--- config.mk ---
export PLATFORM = ihp-sg13g2
export DESIGN_NAME = serial_word_tx_flat
export DESIGN_NICKNAME = d
export VERILOG_FILES = /design/src/rtl/serial_word_tx_if.sv /design/src/rtl/serial_word_tx.sv /design/src/flat_wrapper.sv
export SDC_FILE = /design/constraint.sdc
export NUM_CORES = 1
export LEC_CHECK = 0
export BUFFER_PORTS_ARGS = -buffer_cell sg13g2_buf_2
export CAP_MARGIN = 20
export CORE_AREA = 25 25 88 91
export CTS_CLUSTER_SIZE = 6
export DETAILED_ROUTE_END_ITERATION = 6
export DIE_AREA = 0 0 113 116
export SKIP_CTS_REPAIR_TIMING = 1
export SLEW_MARGIN = 5
export SYNTH_ARGS = -nofsm -noshare
export SYNTH_HDL_FRONTEND = slang
export SYNTH_SLANG_ARGS = --single-unit
export TNS_END_PERCENT = 10
--- constraint.sdc ---
create_clock -name clk -period 2.5 [get_ports clk]
set_clock_uncertainty 0.05 [all_clocks]
set_input_delay 0 -clock clk [delete_from_list [all_inputs] [get_ports clk]]
set_output_delay 0 -clock clk [all_outputs]
set_load 0.01 [all_outputs]
--- src/rtl/serial_word_tx_if.sv ---
// Word handshake between a producing datapath (master) and serial_word_tx (slave).
interface serial_word_tx_if #(
    parameter int WIDTH = 8
);
    logic [WIDTH-1:0] data_i;
    logic             valid_i;
    logic             ready_o;

    modport master (output data_i, output valid_i, input  ready_o);
    modport slave  (input  data_i, input  valid_i, output ready_o);
endinterface

--- src/rtl/serial_word_tx.sv ---
// Parallel-to-serial transmitter: accepts a word on a valid/ready handshake and
// shifts it out one bit per clock with frame and end-of-word qualifiers.
module serial_word_tx #(
    parameter int WIDTH     = 8,
    parameter bit MSB_FIRST = 1'b1
) (
    input  logic                 clk,
    input  logic                 rst_n,
    serial_word_tx_if.slave      bus,
    output logic                 serial_o,
    output logic                 frame_o,
    output logic                 done_o
);
    localparam int CNT_W   = (WIDTH > 1) ? $clog2(WIDTH) : 1;
    localparam bit ONE_BIT = (WIDTH == 1);

    typedef enum logic {
        IDLE  = 1'b0,
        SHIFT = 1'b1
    } state_t;

    state_t           state, state_nxt;
    logic [WIDTH-1:0] sh, sh_nxt;
    logic [CNT_W-1:0] cnt, cnt_nxt;
    logic             serial_nxt, frame_nxt, done_nxt;
    logic             ready, accept;
    logic [WIDTH-1:0] word;

    function automatic logic out_bit(input logic [WIDTH-1:0] w);
        return MSB_FIRST ? w[WIDTH-1] : w[0];
    endfunction

    function automatic logic [WIDTH-1:0] shift_word(input logic [WIDTH-1:0] w);
        return MSB_FIRST ? (w << 1) : (w >> 1);
    endfunction

    assign word = bus.data_i;

    // cnt counts the bits still to follow the one on serial_o, so cnt==0 marks
    // the final bit and lets the next word load on that same edge.
    assign ready       = rst_n && ((state == IDLE) || (cnt == '0));
    assign bus.ready_o = ready;
    assign accept      = bus.valid_i && ready;

    always_comb begin
        state_nxt  = state;
        sh_nxt     = sh;
        cnt_nxt    = cnt;
        serial_nxt = 1'b0;
        frame_nxt  = 1'b0;
        done_nxt   = 1'b0;

        if (accept) begin
            state_nxt  = SHIFT;
            sh_nxt     = word;
            cnt_nxt    = CNT_W'(WIDTH - 1);
            frame_nxt  = 1'b1;
            serial_nxt = out_bit(word);
            done_nxt   = ONE_BIT;
        end else if (state == SHIFT) begin
            if (cnt != '0) begin
                sh_nxt     = shift_word(sh);
                cnt_nxt    = cnt - 1'b1;
                frame_nxt  = 1'b1;
                serial_nxt = out_bit(sh_nxt);
                done_nxt   = (cnt == CNT_W'(1));
            end else begin
                state_nxt = IDLE;
            end
        end
    end

    always_ff @(posedge clk) begin
        if (!rst_n) begin
            state    <= IDLE;
            sh       <= '0;
            cnt      <= '0;
            serial_o <= 1'b0;
            frame_o  <= 1'b0;
            done_o   <= 1'b0;
        end else begin
            state    <= state_nxt;
            sh       <= sh_nxt;
            cnt      <= cnt_nxt;
            serial_o <= serial_nxt;
            frame_o  <= frame_nxt;
            done_o   <= done_nxt;
        end
    end
endmodule
--- src/flat_wrapper.sv ---
// flat-port wrapper written by rule: the top's interface ports become plain ports
module serial_word_tx_flat 
#(
    parameter int WIDTH     = 8,
    parameter bit MSB_FIRST = 1'b1
)
  (clk, rst_n, serial_o, frame_o, done_o, bus_data_i, bus_valid_i, bus_ready_o);
  serial_word_tx_if #(.WIDTH(WIDTH)) bus_i ();
  input  logic clk;
  input  logic rst_n;
  output logic serial_o;
  output logic frame_o;
  output logic done_o;
  input wire logic [$bits(bus_i.data_i)-1:0] bus_data_i;
  input wire logic [$bits(bus_i.valid_i)-1:0] bus_valid_i;
  output wire logic [$bits(bus_i.ready_o)-1:0] bus_ready_o;
  assign bus_i.data_i = bus_data_i;
  assign bus_i.valid_i = bus_valid_i;
  assign bus_ready_o = bus_i.ready_o;
  serial_word_tx #(.WIDTH(WIDTH), .MSB_FIRST(MSB_FIRST)) u_core (.clk(clk), .rst_n(rst_n), .bus(bus_i), .serial_o(serial_o), .frame_o(frame_o), .done_o(done_o));
endmodule
## Word-level counts from Yosys, hierarchy flattened

Cells that the tools add are included.

| word-level totals | value |
|---|---|
| register bits | 13 |
| input bits | 11 |

| operators by class | value |
|---|---|
| $add $sub $neg | 1 |
| equality and inequality tests | 1 |
| mux-type cells | 12 |
| bitwise operators | 3 |
| reductions and logical operators | 9 |

Operators with widths:

| cell | count |
|---|---|
| 7-bit 2-to-1 mux | 3 |
| 3-bit 2-to-1 mux | 3 |
| 1-bit 2-to-1 mux | 6 |
| 2-bit nonzero test | 2 |
| 4-bit OR reduction | 1 |
| 3-bit by 1-bit == test with 1-bit output, second input constant | 1 |
| 3-bit logical NOT | 1 |
| 1-bit NOT | 3 |
| 3-bit nonzero test | 1 |
| 3-bit by 1-bit subtractor with 3-bit output, second input constant | 1 |
| 1-bit logical AND | 2 |
| 2-bit AND reduction | 1 |
| 1-bit logical OR | 1 |

## Longest topological paths before layout

Gate-level depths: netlist of the first run.

| depth | value |
|---|---|
| depth in word-level cells | 6 |
| depth in mapped cells | 5 |

## Least setup slack after synthesis of the first run

Ideal clock, no wire load.

| path | value |
|---|---|
| path kind | reg2reg |
| start | reg u_core.cnt[0] |
| end | reg u_core.serial_o |
| arrival | 0.688 ns |
| path slack | 1.634 ns |
| stages on the path, launching flop included | 6 |
| period minus slack after synthesis | 0.866 ns |
| cells stage by stage | dfrbpq_1 -> or3_1 -> buf_4 -> and2_1 -> buf_4 -> o21ai_1 |

| between the ends | value |
|---|---|
| cells in the longest elaborated chain, start to end | 5 |

Ends and longest elaborated chain:

| what | RTL line | RTL |
|---|---|---|
| start: declaration | serial_word_tx.sv:24 | `logic [CNT_W-1:0] cnt, cnt_nxt;` |
| start signal: assignment | serial_word_tx.sv:84 | `cnt <= cnt_nxt;` |
| 3-bit logical NOT | serial_word_tx.sv:41 | `assign ready = rst_n && ((state == IDLE) \|\| (cnt == '0));` |
| 1-bit logical OR | serial_word_tx.sv:41 |  |
| 1-bit logical AND | serial_word_tx.sv:41 |  |
| 1-bit logical AND | serial_word_tx.sv:43 | `assign accept = bus.valid_i && ready;` |
| 1-bit 2-to-1 mux (*) | serial_word_tx.sv:53 | `if (accept) begin` |
| end signal: assignment | serial_word_tx.sv:85 | `serial_o <= serial_nxt;` |
| end: declaration | serial_word_tx.sv:10 | `output logic serial_o,` |

Every way passes the cells marked *; elsewhere a longest branch is shown, timed or not.
A chain may end at the register's enable or synchronous reset.

## Worst setup path in the final report of the first run

| path | value |
|---|---|
| start | in rst_n |
| end | out bus_ready_o |

| between the ends | value |
|---|---|
| cells in the longest elaborated chain, start to end | 1 |

Ends and longest elaborated chain:

| what | RTL line | RTL |
|---|---|---|
| start: declaration | flat_wrapper.sv:10 | `input logic rst_n;` |
| 1-bit logical AND | serial_word_tx.sv:41 |  |
| end: declaration | flat_wrapper.sv:16 | `output wire logic [$bits(bus_i.ready_o)-1:0] bus_ready_o;` |

No other way between the ends.

==> summary.txt, run 1 <==
Setup path
  – Critical path origin: rst_n
  – R2R depth: 4
  – Critical Path RT: ~2.5 ns
  – CP Max Fanout: 8
  – Crit Path Class: in -> out
  – Reg-to-reg startpoint: u_core.cnt[0]$_SDFFE_PN0P_
  – Reg-to-reg slack, setup: approximately 1.5 ns
  – Endpoint class of the critical path: output port
  – Worst endpoint data arrival time: between 1 and 1.5 ns
  – CP startpoint kind: input port

Global routing
  – Remaining Overflow, GRT: 0
  – First-pass GRT wire length: between 3 and 4 mm
  – Largest net degree at the start of global routing: 9
  – Initial antenna violation count: 0
  – Number of global-route vias before repair: between 500 and 600
  – GRT Util Overall: 2.42%

Floorplan
  – Initial core utilization: 30.2%
  – Die Width: approximately 110 µm
  – Die Y: 116 µm
  – # Taps: 0
  – I/O pin count: 15
  – FP Rows: 17
  – Core area: about 0.004 mm²
  – Die area: around 0.013 mm²

Logic synthesis
  – Most frequent cell after synthesis: dfrbpq_1
  – Largest area contributor in the netlist: dfrbpq_1
  – Synth Flop Type: dfrbpq_1
  – Average instance area after synthesis: between 15 and 20 µm²
  – Largest cells by area after synthesis: dfrbpq_1 53%, mux2_1 9.0%, nand4_1 6.3%, o21ai_1 6.0%, nand2_1 4.8%
  – Warnings, synthesis: 1
  – Synth Instances: 68
  – Seq cells post-synth: 13
  – Top cell type's share of synthesized area: 52.5%
  – Seq/Total Area, Yosys: a little over half
  – Most frequent cells after synthesis: 13 x dfrbpq_1, 8 x nand2_1, 8 x o21ai_1, 7 x nand4_1, 6 x mux2_1
  – Netlist cell types: 20
  – Mapped Area: around 0.0012 mm²

Clock tree
  – # clock sinks: 13
  – CTS clock-pin slew for the worst setup and hold paths: 0.07 ns
  – Root Buffer Master: buf_2
  – Worst skew pair latency: 0.17 ns
  – Total CTS buffers: 3
  – Max clock buf depth: 2
  – CTS tree: done
  – Htree depth: 1

STA
  – Part of the cycle the worst path needs: about 44%
  – Max-fanout violation count: 0
  – TNS Setup: 0 ns
  – Relative slew slack: 91.8%
  – Setup violation total in the final timing report: 0
  – Fmax: between 0.9 and 1 GHz
  – Post-layout min period: 1.10 ns
  – Measured slew at the worst slew-check pin: 0.205 ns
  – Min setup slack post-route: around 1.4 ns
  – Final hold vios: 0
  – RSZ-0062 raised after global routing: no
  – Final slew viol count: 0

Placement
  – Final RePlAce weighted congestion: ~0.46
  – DP Area: about 0.0014 mm²
  – Pre-CTS worst setup slack: about 1.5 ns
  – Post-detail-place hpwl: roughly 1.6 mm
  – PortBufs: 14

Cells and area
  – Synth-to-Final Area Change: 23.7%
  – Fin area: around 0.0015 mm²
  – Share of post-route cells with drive strength above 1: between 10% and 20%
  – Final nets: roughly 110
  – Utilization after layout: 37.4%
  – Antenna Cells: 0

Route
  – Metal4 routed WL: around 36 µm
  – Vias per Instance: between 5 and 6
  – Via count: between 500 and 600
  – DR iter-0 viols: 46
  – DR DRC count: 0
  – Pre-Repair DR Iteration Count: 3
  – Wl on Metal2: ~1.2 mm
  – Antenna viol nets, final: 0
  – Routed WL: around 2.1 mm
  – Metal3 WL: between 800 and 900 µm
  – Wirelength per Cell: 21.1 µm

Min path
  – Hold_sp: bus_data_i[0]
  – Min-Delay Path Depth: 4
  – Worst min-delay path category: in -> reg

Power
  – Final Power: approximately 420 µW
  – Peak supply drop: around 1.6 mV
  – Leakage Power: between 0.15 and 0.2 µW
  – P per Cell Area: between 200 and 300 mW/mm²

Job
  – Max Cap Viol: 0

Outcome
  – Status: complete, no violations
## layout by cell type (no fill, tap or decap), drive strengths merged, types with 4 or more instances in the layout
cell type,synthesis,final
nand2,8,8
tiehi,1,13
mux2,6,6
nand4,7,7
buf,5,23
nor2,4,4
dfrbpq,13,13
o21ai,8,8
## routing by layer
metal	GRT usage, %	share of wire, %	up-vias
Metal4	0	1.7	0
Metal1	-	-	308
Metal5	0	0	-
Metal2	6.33	58	248
Metal3	3.61	40	12
## state kept, by name, summed over array words and instances, names as in the netlist
register	count
u_core.cnt	3
u_core.done_o	1
u_core.serial_o	1
u_core.state	1
u_core.sh	7
## through the flow
step,hold slack (ns),std cells
detailed placement,0.137,95
floorplan,0.0546,80
global placement,0.135,95
global route,0.0321,102
CTS,-0.0558,99
finish,0.0144,102
## kinds of logic (layout without fill, tap and decap cells)
family	after synthesis	in the layout	synth area share (%)
compound gates	13	13	10.6
simple gates	27	27	20.8
flops	13	13	52.5
xor+xnor	1	1	1.20
other cells	1	13	0.599
buf+inv	7	29	5.24
mux	6	6	8.98
## worst max-delay path: stages
cell and delay, ns:
dlygate4sd3_1 0.35, buf_2 0.09, buf_1 0.15, buf_1 0.17
inv_1 0.14, nor2_1 0.08, buf_2 0.09
## area by class of cell
| class | instances | area (µm²) |
|---|---|---|
| fill | 274 | 2510 |
| sequential | 13 | 637 |
| multi-input combinational | 47 | 504 |
| timing repair buffer | 23 | 220 |
| tie | 13 | 94.3 |
| clock buffer | 3 | 27.2 |
| inverter | 2 | 10.9 |
| clock inverter | 1 | 5.44 |
## where the power goes
| group | internal [µW] | total (µW) | switching (µW) |
|---|---|---|---|
| Clock | 25.4 | 68.2 | 42.7 |
| Sequential | 296 | 304 | 7.98 |
| Combinational | 23.6 | 48.4 | 24.8 |
## worst paths after layout
kind / endpoint
worst max-delay path: bus_ready_o
worst min-delay path: u_core.sh[0]$_SDFFE_PN0P_
worst max register to register: u_core.cnt[0]$_SDFFE_PN0P_
worst min register to register: u_core.sh[4]$_SDFFE_PN0P_
No activity file was read; power rests on OpenSTA's default activity.
==> run 2: changes to the inputs <==
clock period = 1.07 ns   (was 2.5 ns; I/O delays follow)
==> run 2 against run 1 <==
Net effect:
- setup slack worse by 1.3 ns
- clock power up 140%
- die area unchanged
- hold slack better by 0.00054 ns
- global-route usage up 0.22 points
- count of clock-buffer cells in the layout unchanged
- critical endpoint is now u_core.serial_o$_SDFF_PN0_
- largest cell class unchanged
- largest power group unchanged
- highest routed layer unchanged
==> summary.txt, run 2 (synthesis results as in run 1) <==
Setup path
  – Crit Path Class: in -> reg
  – Crit path max-delay cell type: dlygate4sd3_1
  – Critical Path RT: 1.07 ns
  – Crit path cell chain: dlygate4sd3_1 -> buf_2 -> nand3_1 -> dlygate4sd3_1 -> o21ai_1
  – Crit-path most repeated cell: dlygate4sd3_1
  – Worst Path Buf+Inv: 3
  – Worst endpoint data arrival time: ~1 ns
  – CP Max Fanout: 1
  – Stages on worst setup path: 5
  – CP startpoint kind: input port
  – Worst path max stage delay: ~0.39 ns
  – Delay-heaviest family, CP: buffers and inverters
  – Endpoint class of the critical path: register
  – R2R depth: 4

Floorplan
  – I/O pin count: 15
  – Initial core utilization: a little under a third
  – FP Rows: 17
  – Die Y: approximately 120 µm
  – Core area: between 0.004 and 0.005 mm²
  – # Taps: 0
  – Die Width: 113 µm
  – Die area: between 0.01 and 0.015 mm²

Power
  – Pint: roughly 820 µW
  – Comb power frac: 13.3%
  – Switching share of total power: between 10% and 20%
  – Leakage Power: between 0.15 and 0.2 µW
  – Sequential share of power: 70.5%
  – P per Cell Area: roughly 640 mW/mm²
  – Psw: 188 µW
  – Peak supply drop: about 4.2 mV
  – Fraction of power consumed by the clock network: approximately 16%

Cells and area
  – Final nets: 122
  – Number of flip-flops in the largest register: 7
  – Share of post-route cells with drive strength above 1: between 10% and 20%
  – Most common cell after layout, fill and taps aside: buf_2
  – Sequential cell area: around 640 µm²
  – Multi-input logic area: 506 µm²
  – Most frequent cells in the layout: 17 x buf_2, 14 x buf_1, 13 x tiehi, 11 x dfrbpq_1
  – Antenna Cells: 0
  – Biggest register: u_core.sh
  – Fin area: 0.00156 mm²
  – Synth-to-Final Area Change: 28.9%
  – Biggest regs: u_core.sh: 7 flops, u_core.cnt: 3 flops
  – Fillers: 264

Placement
  – Final RePlAce weighted congestion: around 0.46
  – DP Area: 0.00143 mm²
  – PortBufs: 14
  – Post-detail-place hpwl: roughly 1.9 mm

Route
  – Antenna viol nets, final: 0
  – Routed WL: ~2.5 mm
  – Vias per Instance: approximately 5.6
  – Pre-Repair DR Iteration Count: 4
  – DR DRC count: 0
  – Via count: approximately 600
  – DR iter-0 viols: 53
  – Wirelength per Cell: roughly 23 µm

Global routing
  – Number of global-route vias before repair: 606
  – Remaining Overflow, GRT: 0
  – Metal4 usage: 0%
  – Largest net degree at the start of global routing: 9
  – Grt Metal2 use: 7.63%
  – Routing usage on Metal3: under 10%
  – GRT Util Overall: approximately 2.6%
  – Initial antenna violation count: 0
  – First-pass GRT wire length: 3.79 mm
  – Global route hottest layer: Metal2

STA
  – Final hold vios: 0
  – Setup violation total in the final timing report: 0
  – Max-fanout violation count: 0
  – RSZ-0062 raised after global routing: no
  – TNS Setup: 0 ns
  – Relative slew slack: a little over 90%
  – Final slew viol count: 0
  – Fmax: 1.01 GHz
  – Part of the cycle the worst path needs: 92.7%
  – Measured slew at the worst slew-check pin: 0.168 ns
  – Post-layout min period: 0.991 ns

Clock tree
  – Worst skew pair latency: ~0.18 ns
  – Root Buffer Master: buf_2
  – Total CTS buffers: 3
  – # clock sinks: 13
  – Htree depth: 1
  – Max clock buf depth: 2
  – CTS tree: done
  – CTS clock-pin slew for the worst setup and hold paths: 0.07 ns

Min path
  – Worst min-delay path category: in -> reg
  – Min-Delay Path Depth: 4

Outcome
  – Status: complete, no violations

Job
  – Max Cap Viol: 0
-- run 2: cell type report --
type / instances / share of cell area, %
clock buffers: 3 / 1.74
multi-input cells: 47 / 32.4
flip-flops and latches: 13 / 41.0
tie cells: 13 / 6.04
inverters: 2 / 0.697
clock inverters: 1 / 0.348
repair buffers: 31 / 17.8
-- run 2: path summary, 6_finish.rpt --
kind,startpoint,end,slack (ns)
worst max-delay path,bus_data_i[7],u_core.serial_o$_SDFF_PN0_,0.08
worst min-delay path,bus_data_i[0],u_core.sh[0]$_SDFFE_PN0P_,0.01
worst max register to register,u_core.state$_SDFF_PN0_,u_core.sh[4]$_SDFFE_PN0P_,0.15
worst min register to register,u_core.sh[2]$_SDFFE_PN0P_,u_core.sh[3]$_SDFFE_PN0P_,0.25
-- run 2: power groups by stage --
stage	clock network, µW	logic [µW]	registers, µW
finish	163	134	708
global route	190	151	708
CTS	168	117	706
detailed placement	0	116	721
global placement	0	111	720
floorplan	0	77.8	719
-- run 2: layer usage --
metal / routed length, µm / vias to the layer above
Metal4: 139 / 0
Metal2: 1480 / 261
Metal1: - / 326
Metal3: 882 / 30
Metal5: 0 / -
-- run 2: per-stage QoR --
stage | hold WS (ns) | util, % | power (µW) | setup slack (ns) | std cells
after floorplan | 0.0546 | - | 797 | 0.204 | 80
after global placement | 0.150 | 35.7 | 831 | 0.185 | 97
after detailed placement | 0.153 | 35.7 | 837 | 0.125 | 97
after CTS | -0.0417 | 36.5 | 991 | 0.00552 | 101
after global routing | 0.0186 | 39.0 | 1050 | 0.00163 | 110
final | 0.0149 | 39.0 | 1000 | 0.0785 | 110
-- run 2: worst reg2reg max path: stages (launching register included) --
cell and delay [ns]:
dfrbpq_1 0.27, buf_1 0.20, buf_1 0.12, nand4_1 0.11, o21ai_1 0.05
==> run 3: changes to the inputs <==
clock period = 0.8 ns   (was 1.07 ns; I/O delays follow)
==> run 3 against run 2 <==
Net effect:
- critical endpoint is now bus_ready_o
- largest power group unchanged
- utilization up 2.0 points
- sequential share of layout area shrank 2.0 points
- critical path depth unchanged
- the run now ends with setup timing unresolved
- global-route usage shrank 0.13 points
- highest routed layer unchanged
- via count is 1.6% lower
- critical path type is now reg -> out
==> summary.txt, run 3 (synthesis results as in run 1) <==
Outcome
  – Status: finished with violations
  – Failing checks: setup timing

Floorplan
  – Die Y: about 120 µm
  – Core area: roughly 0.004 mm²
  – Die area: about 0.013 mm²
  – # Taps: 0
  – Initial core utilization: between 30% and 40%
  – Die Width: 113 µm
  – FP Rows: 17
  – I/O pin count: 15

Setup path
  – CP Max Fanout: 3
  – Worst Path Buf+Inv: 2
  – Crit Path Class: reg -> out
  – R2R depth: 5
  – Critical Path RT: about 0.75 ns
  – Worst endpoint data arrival time: between 0.8 and 0.9 ns
  – Reg-to-reg slack, setup: -0.09 ns
  – Worst path max stage delay: around 0.20 ns
  – RR Endpoint: u_core.sh[3]$_SDFFE_PN0P_
  – Delay-heaviest family, CP: simple AND/OR/NAND/NOR gates
  – Stages on worst setup path: 5
  – Reg-to-reg startpoint: u_core.cnt[1]$_SDFFE_PN0P_
  – Crit path max-delay cell type: dfrbpq_2
  – Endpoint class of the critical path: output port
  – CP startpoint kind: register
  – Crit path cell chain: or3_1 -> and2_2 -> buf_8 -> nor2_2 -> buf_2

Clock tree
  – Max clock buf depth: 2
  – CTS tree: done
  – Htree depth: 1
  – CTS clock-pin slew for the worst setup and hold paths: approximately 0.07 ns
  – Worst skew pair latency: ~0.17 ns
  – Root Buffer Master: buf_2
  – Total CTS buffers: 3
  – # clock sinks: 13

Power
  – Final Power: approximately 1400 µW
  – P per Cell Area: 831 mW/mm²
  – Peak supply drop: 6.79 mV
  – Leakage Power: about 0.15 µW

STA
  – Setup violation total in the final timing report: 11
  – Fmax: approximately 1.1 GHz
  – Part of the cycle the worst path needs: 113%
  – Final hold vios: 0
  – Final slew viol count: 0
  – RSZ-0062 raised after global routing: yes
  – Max-fanout violation count: 0
  – Min setup slack post-route: -0.107 ns
  – Relative slew slack: 94.4%
  – Post-layout min period: roughly 0.91 ns
  – Measured slew at the worst slew-check pin: 0.141 ns

Route
  – DR DRC count: 0
  – Pre-Repair DR Iteration Count: 4
  – Antenna viol nets, final: 0
  – DR iter-0 viols: 36
  – Wirelength per Cell: ~21 µm
  – Vias per Instance: approximately 5.5
  – Via count: 607
  – Routed WL: between 2 and 2.5 mm

Placement
  – Pre-CTS worst setup slack: -0.00555 ns
  – Post-detail-place hpwl: ~1.9 mm
  – PortBufs: 14
  – Final RePlAce weighted congestion: around 0.50

Job
  – Max Cap Viol: 0

Global routing
  – Remaining Overflow, GRT: 0
  – Largest net degree at the start of global routing: 9
  – Initial antenna violation count: 0
  – GRT Util Overall: ~2.5%
  – First-pass GRT wire length: between 3 and 4 mm
  – Number of global-route vias before repair: around 580

Cells and area
  – Share of post-route cells with drive strength above 1: about a quarter
  – Antenna Cells: 0
  – Synth-to-Final Area Change: 35.6%
  – Most common cell after layout, fill and taps aside: buf_2
  – Number of flip-flops in the largest register: 7
  – Biggest register: u_core.sh
  – Biggest regs: u_core.sh: 7 flops, u_core.cnt: 3 flops
  – Most frequent cells in the layout: 18 x buf_2, 13 x tiehi, 11 x dfrbpq_1, 9 x buf_1, 8 x o21ai_1
  – Final nets: 123

Min path
  – Worst min-delay path category: in -> reg
  – Hold_sp: bus_data_i[0]
  – Min-Delay Path Depth: 4
  – Worst Hold End: u_core.sh[0]$_SDFFE_PN0P_
run 3: worst max-delay path by stage:
stage / startpoint / to / slack, ns
5_1_grt: u_core.cnt[1]$_SDFFE_PN0P_ / bus_ready_o / -0.17
3_3_place_gp: u_core.cnt[0]$_SDFFE_PN0P_ / u_core.serial_o$_SDFF_PN0_ / 0.002
6_report: u_core.cnt[1]$_SDFFE_PN0P_ / bus_ready_o / -0.11
3_5_place_dp: u_core.cnt[0]$_SDFFE_PN0P_ / u_core.serial_o$_SDFF_PN0_ / -0.006
4_1_cts: u_core.cnt[0]$_SDFFE_PN0P_ / bus_ready_o / -0.18
2_1_floorplan: u_core.cnt[0]$_SDFFE_PN0P_ / u_core.serial_o$_SDFF_PN0_ / -0.04
run 3: metal layers:
metal   wire (µm)  GRT usage, %  part of all wire, %  vias to the layer above
Metal5          0             0                    0                        -
Metal4         35             0                  1.5                        0
Metal3       1010          3.81                   44                       10
Metal2       1260          6.50                   55                      270
Metal1          -             -                    -                      327
run 3: per-stage QoR:
step | area (µm²) | std cells | TNS, ns | utilization [%] | hold slack [ns]
3_5_place_dp | 1500 | 101 | -0.00555 | 37.5 | 0.164
6_report | 1640 | 111 | -0.507 | 41.0 | 0.0210
3_3_place_gp | 1500 | 101 | 0 | 37.5 | 0.165
5_1_grt | 1640 | 111 | -1.08 | 41.0 | 0.0218
4_1_cts | 1540 | 105 | -0.324 | 38.3 | -0.0325
2_1_floorplan | 1300 | 80 | -0.345 | - | 0.0546
run 3: tightest hold or removal path: cells and delay by family:
kind,cells,cell delay [ns]
and+or+nand+nor,2,0.11
buffers and inverters,1,0.06
AOI/OAI and AO/OA,1,0.05
run 3: area by class of cell:
type                       instances  area (µm²)
tie                               13        94.3
inverter                           2        10.9
clock inverter                     1        5.44
multi-input combinational         47         513
timing repair buffer              32         352
fill                             264        2370
clock buffer                       3        27.2
sequential                        13         640
run 3: power by group:
group / internal (µW) / switching, µW / total, µW
Combinational: 112 / 97.1 / 209
Clock: 79.3 / 133 / 213
Sequential: 928 / 17.1 / 945
